--- src/rtl/mul4_eval_pkg.sv ---
// mul4_eval_pkg: shared FSM encoding and constants for the multiplier fitness evaluator
package mul4_eval_pkg;
  typedef enum logic [2:0] {IDLE, GEN, MUL, CMP, FIN} state_t;
  localparam logic [31:0] LFSR_POLY = 32'h8020_0003;
  localparam logic [31:0] DEFAULT_SEED = 32'hACE1_2468;
  localparam int MUL_ITER = 32;
endpackage

--- src/rtl/mul32_seq.sv ---
// mul32_seq: 32x32 unsigned shift-add multiplier, one partial product per cycle
module mul32_seq
  import mul4_eval_pkg::*;
(
  input  logic        clk,
  input  logic        rst,
  input  logic        start,
  input  logic [31:0] a,
  input  logic [31:0] b,
  output logic [63:0] product,
  output logic        valid
);
  logic [63:0] mcand;
  logic [31:0] mplier;
  logic [5:0]  cnt;
  assign valid = cnt == 6'(MUL_ITER);
  // The loading edge already folds in bit 0, so the last bit lands one edge before the FSM leaves MUL
  always_ff @(posedge clk or posedge rst)
    if (rst) begin
      product <= '0;
      mcand <= '0;
      mplier <= '0;
      cnt <= '0;
    end else if (start) begin
      product <= b[0] ? {32'h0, a} : 64'h0;
      mcand <= {31'h0, a, 1'b0};
      mplier <= {1'b0, b[31:1]};
      cnt <= 6'd1;
    end else if (cnt != 6'd0 && !valid) begin
      product <= product + (mplier[0] ? mcand : 64'h0);
      mcand <= mcand << 1;
      mplier <= mplier >> 1;
      cnt <= cnt + 6'd1;
    end
endmodule

--- src/rtl/mul4_fitness_eval.sv ---
// mul4_fitness_eval: drives operand vectors into a candidate multiplier and accumulates
// the bit-error count of its result against an exact iterative multiplier.
module mul4_fitness_eval
  import mul4_eval_pkg::*;
#(
  parameter logic [31:0] LFSR_SEED = DEFAULT_SEED,
  parameter int          SCORE_W   = 24
) (
  input  logic               clk,
  input  logic               rst,
  input  logic               start,
  input  logic [15:0]        num_vectors,
  input  logic               vec_mode,
  input  logic [31:0]        op_a,
  input  logic [31:0]        op_b,
  output logic [15:0]        a1,
  output logic [15:0]        a0,
  output logic [15:0]        b1,
  output logic [15:0]        b0,
  input  logic [15:0]        y3,
  input  logic [15:0]        y2,
  input  logic [15:0]        y1,
  input  logic [15:0]        y0,
  output logic               busy,
  output logic               done,
  output logic [SCORE_W-1:0] score
);
  localparam logic [31:0] SEED = (LFSR_SEED == 32'h0) ? 32'h1 : LFSR_SEED;
  state_t state, state_n;
  logic [31:0] lfsr, lfsr_1, a_n, b_n, a_q, b_q;
  logic [15:0] n_vec, cnt, cnt_inc;
  logic        mode, mul_valid;
  logic [63:0] product, err;
  logic [6:0]  pc;
  logic [SCORE_W:0] sum;
  function automatic logic [31:0] lfsr_step(input logic [31:0] s);
    return (s >> 1) ^ (s[0] ? LFSR_POLY : 32'h0);
  endfunction
  assign lfsr_1 = lfsr_step(lfsr);
  assign a_n = mode ? op_a : lfsr;
  assign b_n = mode ? op_b : lfsr_1;
  assign {a1, a0} = a_q;
  assign {b1, b0} = b_q;
  assign busy = state != IDLE;
  assign done = state == FIN;
  assign cnt_inc = cnt + 16'd1;
  assign err = product ^ {y3, y2, y1, y0};
  assign sum = {1'b0, score} + {{(SCORE_W-6){1'b0}}, pc};
  always_comb begin
    pc = '0;
    for (int i = 0; i < 64; i++) pc = pc + {6'b0, err[i]};
  end
  mul32_seq u_mul (
    .clk(clk), .rst(rst), .start(state == GEN), .a(a_n), .b(b_n),
    .product(product), .valid(mul_valid)
  );
  always_ff @(posedge clk or posedge rst)
    if (rst) state <= IDLE;
    else state <= state_n;
  always_comb begin
    state_n = state;
    case (state)
      IDLE: if (start) state_n = (num_vectors == 16'd0) ? FIN : GEN;
      GEN:  state_n = MUL;
      MUL:  if (mul_valid) state_n = CMP;
      CMP:  state_n = (cnt_inc == n_vec) ? FIN : GEN;
      FIN:  state_n = IDLE;
      default: state_n = IDLE;
    endcase
  end
  always_ff @(posedge clk or posedge rst)
    if (rst) begin
      lfsr <= SEED;
      a_q <= '0;
      b_q <= '0;
      cnt <= '0;
      n_vec <= '0;
      mode <= 1'b0;
      score <= '0;
    end else begin
      if (state == IDLE && start) begin
        lfsr <= SEED;
        cnt <= '0;
        score <= '0;
        n_vec <= num_vectors;
        mode <= vec_mode;
      end
      if (state == GEN) begin
        a_q <= a_n;
        b_q <= b_n;
        lfsr <= lfsr_step(lfsr_1);
      end
      if (state == CMP) begin
        cnt <= cnt_inc;
        score <= sum[SCORE_W] ? '1 : sum[SCORE_W-1:0];
      end
    end
endmodule

--- config.mk ---
export PLATFORM = asap7
export DESIGN_NAME = mul4_fitness_eval
export DESIGN_NICKNAME = d
export VERILOG_FILES = /design/src/rtl/mul4_eval_pkg.sv /design/src/rtl/mul32_seq.sv /design/src/rtl/mul4_fitness_eval.sv
export SDC_FILE = /design/constraint.sdc
export NUM_CORES = 1
export LEC_CHECK = 0
export BUFFER_PORTS_ARGS = -buffer_cell BUFx2_ASAP7_75t_R
export CORE_MARGIN = 1.2
export CORE_UTILIZATION = 55
export CORNER = TC
export CTS_CLUSTER_DIAMETER = 40
export DETAILED_ROUTE_END_ITERATION = 8
export PLACE_DENSITY = 0.76
export SETUP_SLACK_MARGIN = 2.0
export SYNTH_ARGS = -nofsm -noshare
export SYNTH_HDL_FRONTEND = slang
export SYNTH_SLANG_ARGS = --single-unit
export TNS_END_PERCENT = 10
--- constraint.sdc ---
# times in ps, capacitances in fF
create_clock -name clk -period 1460 [get_ports clk]
set_input_delay 73 -clock clk [delete_from_list [all_inputs] [get_ports clk]]
set_output_delay 73 -clock clk [all_outputs]
set_load 1 [all_outputs]
==> results of run 1 <==
[cell type report]
class | instances | area, um^2 | area share [%]
Multi-Input combinational cell | 2015 | 223 | 54.5
Timing Repair Buffer | 268 | 20.2 | 4.92
Clock inverter | 8 | 1.18 | 0.288
Sequential cell | 320 | 121 | 29.6
Tap cell | 241 | 7.03 | 1.71
Clock buffer | 28 | 7.41 | 1.81
Tie cell | 320 | 14.0 | 3.41
Inverter | 355 | 15.6 | 3.80
[final timing paths]
path                                                     from                     to  slack (ps)  depth (start not counted)
worst max-delay path            u_mul.product[52]$_DFFE_PP0P_  score[12]$_DFFE_PP0P_         214                         31
worst min-delay path                                  op_b[3]     b_q[3]$_DFFE_PP0P_           8                          3
worst max register to register  u_mul.product[52]$_DFFE_PP0P_  score[12]$_DFFE_PP0P_         214                         31
worst min register to register            lfsr[6]$_DFFE_PP1P_    lfsr[4]$_DFFE_PP0P_          51                          1
max in group asynchronous                                 rst   lfsr[22]$_DFFE_PP1P_        1051                          4
min in group asynchronous                                 rst     b_q[4]$_DFFE_PP0P_          14                          2
[timing repair]
item                      in CTS  in global routing
hold buffers                  10                  1
gates resized for setup        0                  0
hold endpoints to repair      10                  1
[cell families (layout without fill, tap and decap cells)]
family	Yosys count	count (layout)
buf+inv	567	659
simple gates	799	799
flops	320	320
compound gates	890	890
fa+ha+maj	118	118
other cells	1	320
xor+xnor	208	208
[per-layer routing]
layer  global-route usage (%)  vias to the layer above
M1                          -                    10133
M2                       31.1                    16020
M3                       27.3                     2113
M4                       3.16                      191
M5                       1.94                        2
M6                          0                        0
M7                          0                        -
[per-stage QoR]
stage	instance area [um^2]	hold WS [ps]
after floorplan	390	54.7
after global placement	401	55.7
after detailed placement	401	56.2
after CTS	410	3.95
after global routing	410	5.11
final	410	8.23
[state kept, by name (all words and copies together), names as in the netlist]
register and count:
u_mul.product 64, u_mul.mcand 63, a_q 32, b_q 32, lfsr 32, u_mul.mplier 31, score 24, cnt 16
n_vec 16, u_mul.cnt 6, state 3, mode 1
[synthesized netlist by cell type (89+ instances only)]
library cell    n  area share, %
INVx1         355            4.1
DFFASRHQNx1   320             32
AO21x1        269            6.3
BUFx2         199            3.9
AOI21x1       173            5.4
XNOR2x2       171            7.3
OA21x2        162            4.4
AND3x1        139            3.2
OR3x1         139            3.2
OR2x2         116            2.7
AND2x2        110            2.6
NAND2x1       106            2.5
NOR2x1         97            2.3
OAI21x1        97            3.0
OA211x2        89            2.8
[critical path: cells and delay by family (launching register included)]
family | cells | cell delay [ps]
AOI/OAI and AO/OA | 3 | 97
xor gates and xnor gates | 1 | 53
adders and majority gates | 14 | 606
buffers and inverters | 9 | 191
DFF | 1 | 96
and+or+nand+nor | 4 | 171
==> summary.txt, run 1 <==
Status
  • Status: finished, violations left
  • Failing checks: slew limit

Setup path
  • Slowest stage delay, CP: 96 ps
  • CP max stage cell: DFFASRHQNx1
  • Worst Path Required: 1532 ps
  • Setup crit start kind: flop
  • Signal arrival time at the worst endpoint: 1318 ps
  • Crit path top cell by count: FAx1
  • Crit path max fanout: 21
  • Setup CP Type: reg -> reg
  • CP Capture Type: flop

Layout
  • Most common cell after layout, fill and taps aside: INVx1
  • Share of cells above drive strength 1: 32.8%
  • Area Overhead vs Synth: 8.91%
  • Final core occ: 60.7%
  • Antenna diode count: 0
  • Post-layout nets: 3507
  • Post-route non-filler standard cell count: 3555
  • Fillers: 3661
  • Most frequent cells in the layout: INVx1, DFFASRHQNx1, TIEHIx1

Clocking
  • Clock tree buffer depth: 3
  • CTS root buffer: BUFx8
  • CTS tree: built
  • Reg clk slew, reported paths: 18 ps
  • Skew-Pair Late Insertion Delay: 101 ps
  • Cts bufs inserted: 20
  • Clock sinks: 320
  • H-Tree Level Count: 1
  • Setup bufs post-CTS: 0

Routing
  • TritonRoute pass-1 iters: 4
  • DRC violations left: 0
  • Initial drt markers: 760
  • DRT M2 WL: 3.22 mm
  • Routed wl M4: 1.13 mm
  • Detailed-route wire length: 9.18 mm
  • Antenna viol nets, final: 0
  • DR WL M3: 4.62 mm
  • Vias: 28459
  • WL/cell: 2.58 um
  • DR vias/cell: 8.01

Yosys
  • Yosys cell types: 48
  • Post-synthesis xor/xnor area fraction: 8.86%
  • Top_reg_cell synth: DFFASRHQNx1
  • Synth Cell Area: 377 um^2
  • Post-synthesis sequential area ratio: 32.2%
  • Largest family of logic cells by synthesized area: compound AO/OA/AOI/OAI gates
  • Simple-gate share of the synthesized area: 19.3%
  • Synthesized area per cell: 0.130 um^2
  • Ys Warns: 1
  • Synth Register Bits: 320
  • Ys async rst share: 100%
  • Adder-Cell Fraction of Synth Area: 5.25%
  • Cells after synthesis: 2903
  • Post-synthesis compound-gate area fraction: 25.9%

Floorplanning
  • Row count: 96
  • Die H: 28.6 um
  • Die area: 816 um^2
  • Die Wd: 28.6 um
  • Starting Density: 55.7%
  • Core area: 676 um^2
  • # IOs: 238

Timing
  • Setup violators final: 0
  • Final setup margin: 214 ps
  • Actual slew at the worst max-slew pin: 358 ps
  • Final period utilization: 85.3%
  • Relative slew margins: -11.9%
  • Setup TNS Final: 0 ps
  • Achievable clock frequency: 803 MHz
  • Slew Limit Fails: 65
  • Max Clock Skew: 14.6 ps
  • Final hold vios: 0
  • RSZ-0062 raised after global routing: false
  • Crit path time final: 1246 ps

Min path
  • Hold Path Class: in -> reg

Place
  • IO buf count: 237
  • Placed Cells incl. Taps: 3508
  • HPWL Detailed: 6.69 mm
  • Pre-CTS setup slack: 236 ps
  • Final GP Congestion: 0.622

GRT
  • Pin count of the biggest net entering global routing: 141
  • Number of global-route vias before repair: 25636
  • Global-route wire length before repair: 14.0 mm
  • Total GRT Usage: 13.0%
  • Grt total ovfl: 0

Flow run
  • Maxcap violations: 0
Power of run 1 is not shown: default switching activity piles up to over one toggle a cycle in this logic, so the estimate is an artifact.
==> run 2: changes to the inputs <==
MAX_ROUTING_LAYER = M5   (was unset)
clock period = 1554 ps   (was 1460 ps; I/O delays follow)
==> run 2 against run 1 <==
Net effect:
- the run now ends clean
- critical path type unchanged
- core utilization about the same
- cell count about the same
- flip-flop and latch count unchanged
- global-route usage increased by 4.0 points
- clock skew decreased by 2.4 ps
- routed wire length increased by 0.32%
- count of clock-buffer cells in the layout decreased by 5
- first-iteration DRC count increased by 6.2%
- critical endpoint unchanged
- critical path depth unchanged
- register-to-register slack improved by 100 ps
- die area unchanged
==> summary.txt, run 2 (synthesized netlist as in run 1, its figures left out) <==
Status
  • Status: completed

Floorplanning
  • Core area: 676 um^2
  • Die Wd: 28.6 um
  • Row count: 96
  • Starting Density: 55.7%
  • # IOs: 238
  • Die area: 816 um^2
  • Die H: 28.6 um

Timing
  • Setup violators final: 0
  • Achievable clock frequency: 807 MHz
  • Crit path time final: 1240 ps
  • RSZ-0062 raised after global routing: false
  • Setup TNS Final: 0 ps
  • Final period utilization: 79.8%
  • Slew Limit Fails: 0
  • Final setup margin: 314 ps
  • Max Clock Skew: 12.2 ps
  • Final hold vios: 0
  • Actual slew at the worst max-slew pin: 265 ps
  • Relative slew margins: 17.3%
  • Hold slack: 4.42 ps

Layout
  • Post-layout nets: 3506
  • Most frequent cells in the layout: INVx1, DFFASRHQNx1, TIEHIx1
  • Most flops, register: u_mul.product
  • Biggest regs: u_mul.product (64), u_mul.mcand (63)
  • Area Overhead vs Synth: 8.93%
  • Most common cell after layout, fill and taps aside: INVx1
  • Share of cells above drive strength 1: 32.8%
  • Antenna diode count: 0
  • Max reg flops: 64
  • Fin area: 410 um^2

Clocking
  • CTS root buffer: BUFx8
  • # resized after CTS: 0
  • CTS tree: built
  • Setup bufs post-CTS: 0
  • CTS Hold Bufs: 3
  • Cts bufs inserted: 20
  • Reg clk slew, reported paths: 17 ps
  • Clock tree buffer depth: 3
  • H-Tree Level Count: 1
  • Skew-Pair Late Insertion Delay: 98 ps
  • Clock sinks: 320

Setup path
  • RR Startpoint: u_mul.product[52]$_DFFE_PP0P_
  • Crit path max fanout: 21
  • Worst Path Required: 1628 ps
  • FF-to-FF End: score[12]$_DFFE_PP0P_
  • Signal arrival time at the worst endpoint: 1313 ps
  • R2r worst-path depth: 31
  • Setup CP Type: reg -> reg
  • Slowest stage delay, CP: 98 ps
  • Crit path top cell by count: FAx1
  • CP max stage cell: DFFASRHQNx1
  • Setup crit start kind: flop
  • Flop2flop setup slack: 314 ps
  • CP Capture Type: flop

Routing
  • DRC violations left: 0
  • Detailed-route wire length: 9.21 mm
  • Initial drt markers: 807
  • Vias: 28436
  • DR vias/cell: 8.00
  • TritonRoute pass-1 iters: 4
  • WL/cell: 2.59 um
  • Antenna viol nets, final: 0

Min path
  • WHS Endpoint: n_vec[12]$_DFFE_PP0P_
  • Hold Path Class: in -> reg
  • Hold Crit Start: num_vectors[12]
  • Hold depth: 2

Place
  • Pre-CTS setup slack: 334 ps
  • Placement Cell Area: 401 um^2
  • IO buf count: 237
  • Final GP Congestion: 0.706
  • HPWL Detailed: 6.74 mm

GRT
  • Number of global-route vias before repair: 25520
  • Total GRT Usage: 17.0%
  • Pin count of the biggest net entering global routing: 172
  • Grt total ovfl: 0
  • Global-route wire length before repair: 14.1 mm

Flow run
  • Maxcap violations: 0
run 2: cell types whose count changed in the layout (fill, tap and decap cells not counted), moves of 3 or more:
cell	delta
BUFx8	-6
BUFx2	-3
BUFx3	+3
INVx3	+3
run 2: cell type report:
| class | count | area, um^2 |
|---|---|---|
| tap | 241 | 7.03 |
| sequential | 320 | 121 |
| clock inverter | 13 | 1.66 |
| timing repair buffer | 267 | 20.7 |
| tie | 320 | 14.0 |
| inverter | 355 | 15.6 |
| clock buffer | 23 | 6.43 |
| fill | 3631 | 266 |
| multi-input combinational | 2015 | 223 |
run 2: critical path: cells and delay by family (launching register included):
kind | cells | cell delay (ps)
DFF | 1 | 98
and+or+nand+nor | 4 | 169
buffers and inverters | 9 | 190
AOI/OAI and AO/OA | 3 | 97
xor gates and xnor gates | 1 | 53
adders and majority gates | 14 | 606
run 2: worst max path at each step:
stage          slack [ps]                           from  cells past startpoint                    end
3_3_place_gp          355  u_mul.product[52]$_DFFE_PP0P_                     31  score[12]$_DFFE_PP0P_
2_1_floorplan         242                            rst                      1   lfsr[10]$_DFFE_PP1P_
5_1_grt               272  u_mul.product[58]$_DFFE_PP0P_                     31  score[12]$_DFFE_PP0P_
3_5_place_dp          334  u_mul.product[46]$_DFFE_PP0P_                     31  score[12]$_DFFE_PP0P_
6_report              314  u_mul.product[52]$_DFFE_PP0P_                     31  score[12]$_DFFE_PP0P_
4_1_cts               323  u_mul.product[50]$_DFFE_PP0P_                     31  score[12]$_DFFE_PP0P_
run 2: per-layer routing:
metal,wire length [um],global-route usage [%]
M2,3260,31.9
M4,1090,2.45
M3,4600,27.0
M6,0,-
M7,0,-
M5,254,2.38
run 2: through the flow:
stage / utilization (%) / instances
after floorplan: - / 3222
after global placement: 59.3 / 3509
after detailed placement: 59.3 / 3509
after CTS: 60.5 / 3548
after global routing: 60.7 / 3554
final: 60.7 / 3554
Power of run 2 is left out for the same reason.
==> run 3: changes to the inputs <==
ABC_AREA = 1   (was unset)
clock period = 1260 ps   (was 1554 ps; I/O delays follow)
==> run 3 against run 2 <==
Net effect:
- global-route usage hardly changed
- cell count shrank 6.7%
- setup slack worse by 100 ps
- highest routed layer unchanged
- hold slack gained 2.9 ps
- area after synthesis decreased by 11%
- non-clock buffer count increased by 1
- synthesized cell count down 9.6%
==> summary.txt, run 3 <==
Setup path
  • Setup crit start kind: flop
  • Flop2flop setup slack: 211 ps
  • RR Startpoint: u_mul.product[2]$_DFFE_PP0P_
  • CP Capture Type: flop
  • Crit path max fanout: 14
  • Critical path startpoint: u_mul.product[2]$_DFFE_PP0P_
  • FF-to-FF End: score[19]$_DFFE_PP0P_
  • Signal arrival time at the worst endpoint: 1117 ps
  • Setup CP Type: reg -> reg
  • Worst Path Required: 1328 ps
  • R2r worst-path depth: 27

Routing
  • DR vias/cell: 7.66
  • Vias: 25401
  • Antenna viol nets, final: 0
  • WL/cell: 2.44 um
  • TritonRoute pass-1 iters: 4
  • Uppermost layer routed: M5
  • DRT M2 WL: 2.90 mm
  • Routed wl M4: 1.15 mm
  • Detailed-route wire length: 8.11 mm
  • DRC violations left: 0
  • DR WL M3: 3.89 mm
  • Initial drt markers: 587

Yosys
  • Synthesized area per cell: 0.127 um^2
  • Top_reg_cell synth: DFFASRHQNx1
  • Simple-gate share of the synthesized area: 17.7%
  • Post-synthesis compound-gate area fraction: 26.6%
  • Adder-Cell Fraction of Synth Area: 3.61%
  • Area contributors post-synth: DFFASRHQNx1, AO21x1, INVx1, AND2x2, NOR2x1
  • Synth Register Bits: 320
  • Post-synthesis sequential area ratio: 36.4%
  • Synth top cells by count: INVx1, AO21x1, DFFASRHQNx1, AND2x2, NOR2x1
  • Cells after synthesis: 2625
  • Ys async rst share: 100%
  • Most common cell in the synthesized netlist: INVx1
  • Synth Cell Area: 333 um^2
  • Area share of the leading cell type in the synthesized netlist: 36.4%
  • Largest family of logic cells by synthesized area: compound AO/OA/AOI/OAI gates
  • Post-synthesis xor/xnor area fraction: 6.55%
  • Yosys cell types: 43
  • Ys Warns: 1
  • Post-synth top area cell: DFFASRHQNx1

Timing
  • Setup violators final: 0
  • RSZ-0062 raised after global routing: false
  • Final period utilization: 83.3%
  • Achievable clock frequency: 953 MHz
  • Setup TNS Final: 0 ps
  • Actual slew at the worst max-slew pin: 277 ps
  • Final hold vios: 0
  • Slew Limit Fails: 0
  • Relative slew margins: 13.4%
  • Hold slack: 7.28 ps
  • Crit path time final: 1049 ps
  • Max Clock Skew: 9.69 ps

Clocking
  • Setup bufs post-CTS: 0
  • # resized after CTS: 0
  • Skew-Pair Late Insertion Delay: 92 ps
  • CTS tree: built
  • CTS Hold Bufs: 16
  • Clock sinks: 320
  • Cts bufs inserted: 19
  • Clock tree buffer depth: 3
  • CTS root buffer: BUFx8
  • Reg clk slew, reported paths: 19 ps
  • H-Tree Level Count: 1

GRT
  • Total GRT Usage: 17.0%
  • Grt total ovfl: 0
  • Global-route wire length before repair: 12.4 mm
  • Pin count of the biggest net entering global routing: 124
  • Number of global-route vias before repair: 23037

Layout
  • Antenna diode count: 0
  • Biggest regs: u_mul.product (64), u_mul.mcand (63)
  • Fin area: 373 um^2
  • Most common cell after layout, fill and taps aside: INVx1
  • Area Overhead vs Synth: 11.8%
  • Post-layout nets: 3332
  • Max reg flops: 64
  • Most flops, register: u_mul.product
  • Most frequent cells in the layout: INVx1, AO21x1, DFFASRHQNx1, TIEHIx1, BUFx2
  • Share of cells above drive strength 1: 23.6%

Floorplanning
  • # IOs: 238
  • Die Wd: 27.0 um
  • Die H: 27.0 um
  • Row count: 90
  • Starting Density: 55.8%
  • Core area: 597 um^2
  • Die area: 730 um^2

Place
  • Placement Cell Area: 363 um^2
  • Final GP Congestion: 0.670
  • HPWL Detailed: 6.15 mm
  • IO buf count: 237

Status
  • Status: completed

Min path
  • Hold depth: 3
  • Hold Path Class: in -> reg
  • WHS Endpoint: n_vec[3]$_DFFE_PP0P_
  • Hold Crit Start: num_vectors[3]

Flow run
  • Maxcap violations: 0
-- run 3: cell types whose count changed after synthesis, sizes merged, moves of 86 or more --
cell   change
INV      +149
AO21     +139
OR2      -112
OR3      -111
BUF      -104
OA21     -103
XNOR2    -101
NOR2     +100
AND2      +93
OA211     -86
-- run 3: kinds of logic after synthesis --
logic type | after synthesis
buf+inv | 612
compound gates | 837
other cells | 1
xor+xnor | 136
flops | 320
simple gates | 660
fa+ha+maj | 59
-- run 3: through the flow --
step                utilization, %  cells  setup slack, ps
floorplan                        -   2944              333
global placement              60.9   3266              235
detailed placement            60.9   3266              219
CTS                           62.3   3315              218
global route                  62.4   3317              166
finish                        62.4   3317              211
-- run 3: metal layers --
| metal | GRT usage [%] | vias to the layer above |
|---|---|---|
| M1 | - | 9109 |
| M2 | 32.1 | 14164 |
| M3 | 26.2 | 1959 |
| M4 | 3.88 | 169 |
| M5 | 1.73 | 0 |
| M6 | - | 0 |
| M7 | - | - |
-- run 3: how the worst max path moves through the flow --
| stage | to | cells after the start |
|---|---|---|
| detailed placement | score[19]$_DFFE_PP0P_ | 29 |
| floorplan | score[19]$_DFFE_PP0P_ | 29 |
| global route | score[19]$_DFFE_PP0P_ | 28 |
| global placement | score[19]$_DFFE_PP0P_ | 29 |
| CTS | score[19]$_DFFE_PP0P_ | 28 |
| finish | score[19]$_DFFE_PP0P_ | 27 |
-- run 3: critical path: stages, from the launching register on --
cell         delay (ps)
DFFASRHQNx1          78
XOR2x2               40
FAx1                 79
INVx1                27
FAx1                 70
FAx1                 55
INVx1                23
FAx1                 44
INVx1                20
FAx1                 45
INVx1                21
FAx1                 44
INVx1                20
FAx1                 40
INVx1                19
FAx1                 77
FAx1                 33
INVx1                22
FAx1                 35
AO21x1               30
AO21x1               27
INVx1                14
OAI21x1              19
AO21x2               46
INVx1                42
NAND2x1              26
OAI21x1              14
OAI21x1              12
-- run 3: layout make-up --
class                   instances  area [um^2]
multi-input cells            1692          182
flip-flops and latches        320          121
well taps                     180         5.25
tie cells                     320         14.0
clock inverters                 7        0.700
inverters                     504         22.4
clock buffers                  26         6.77
repair buffers                268         20.3
fillers                      3169          224
Power of run 3 is left out for the same reason.
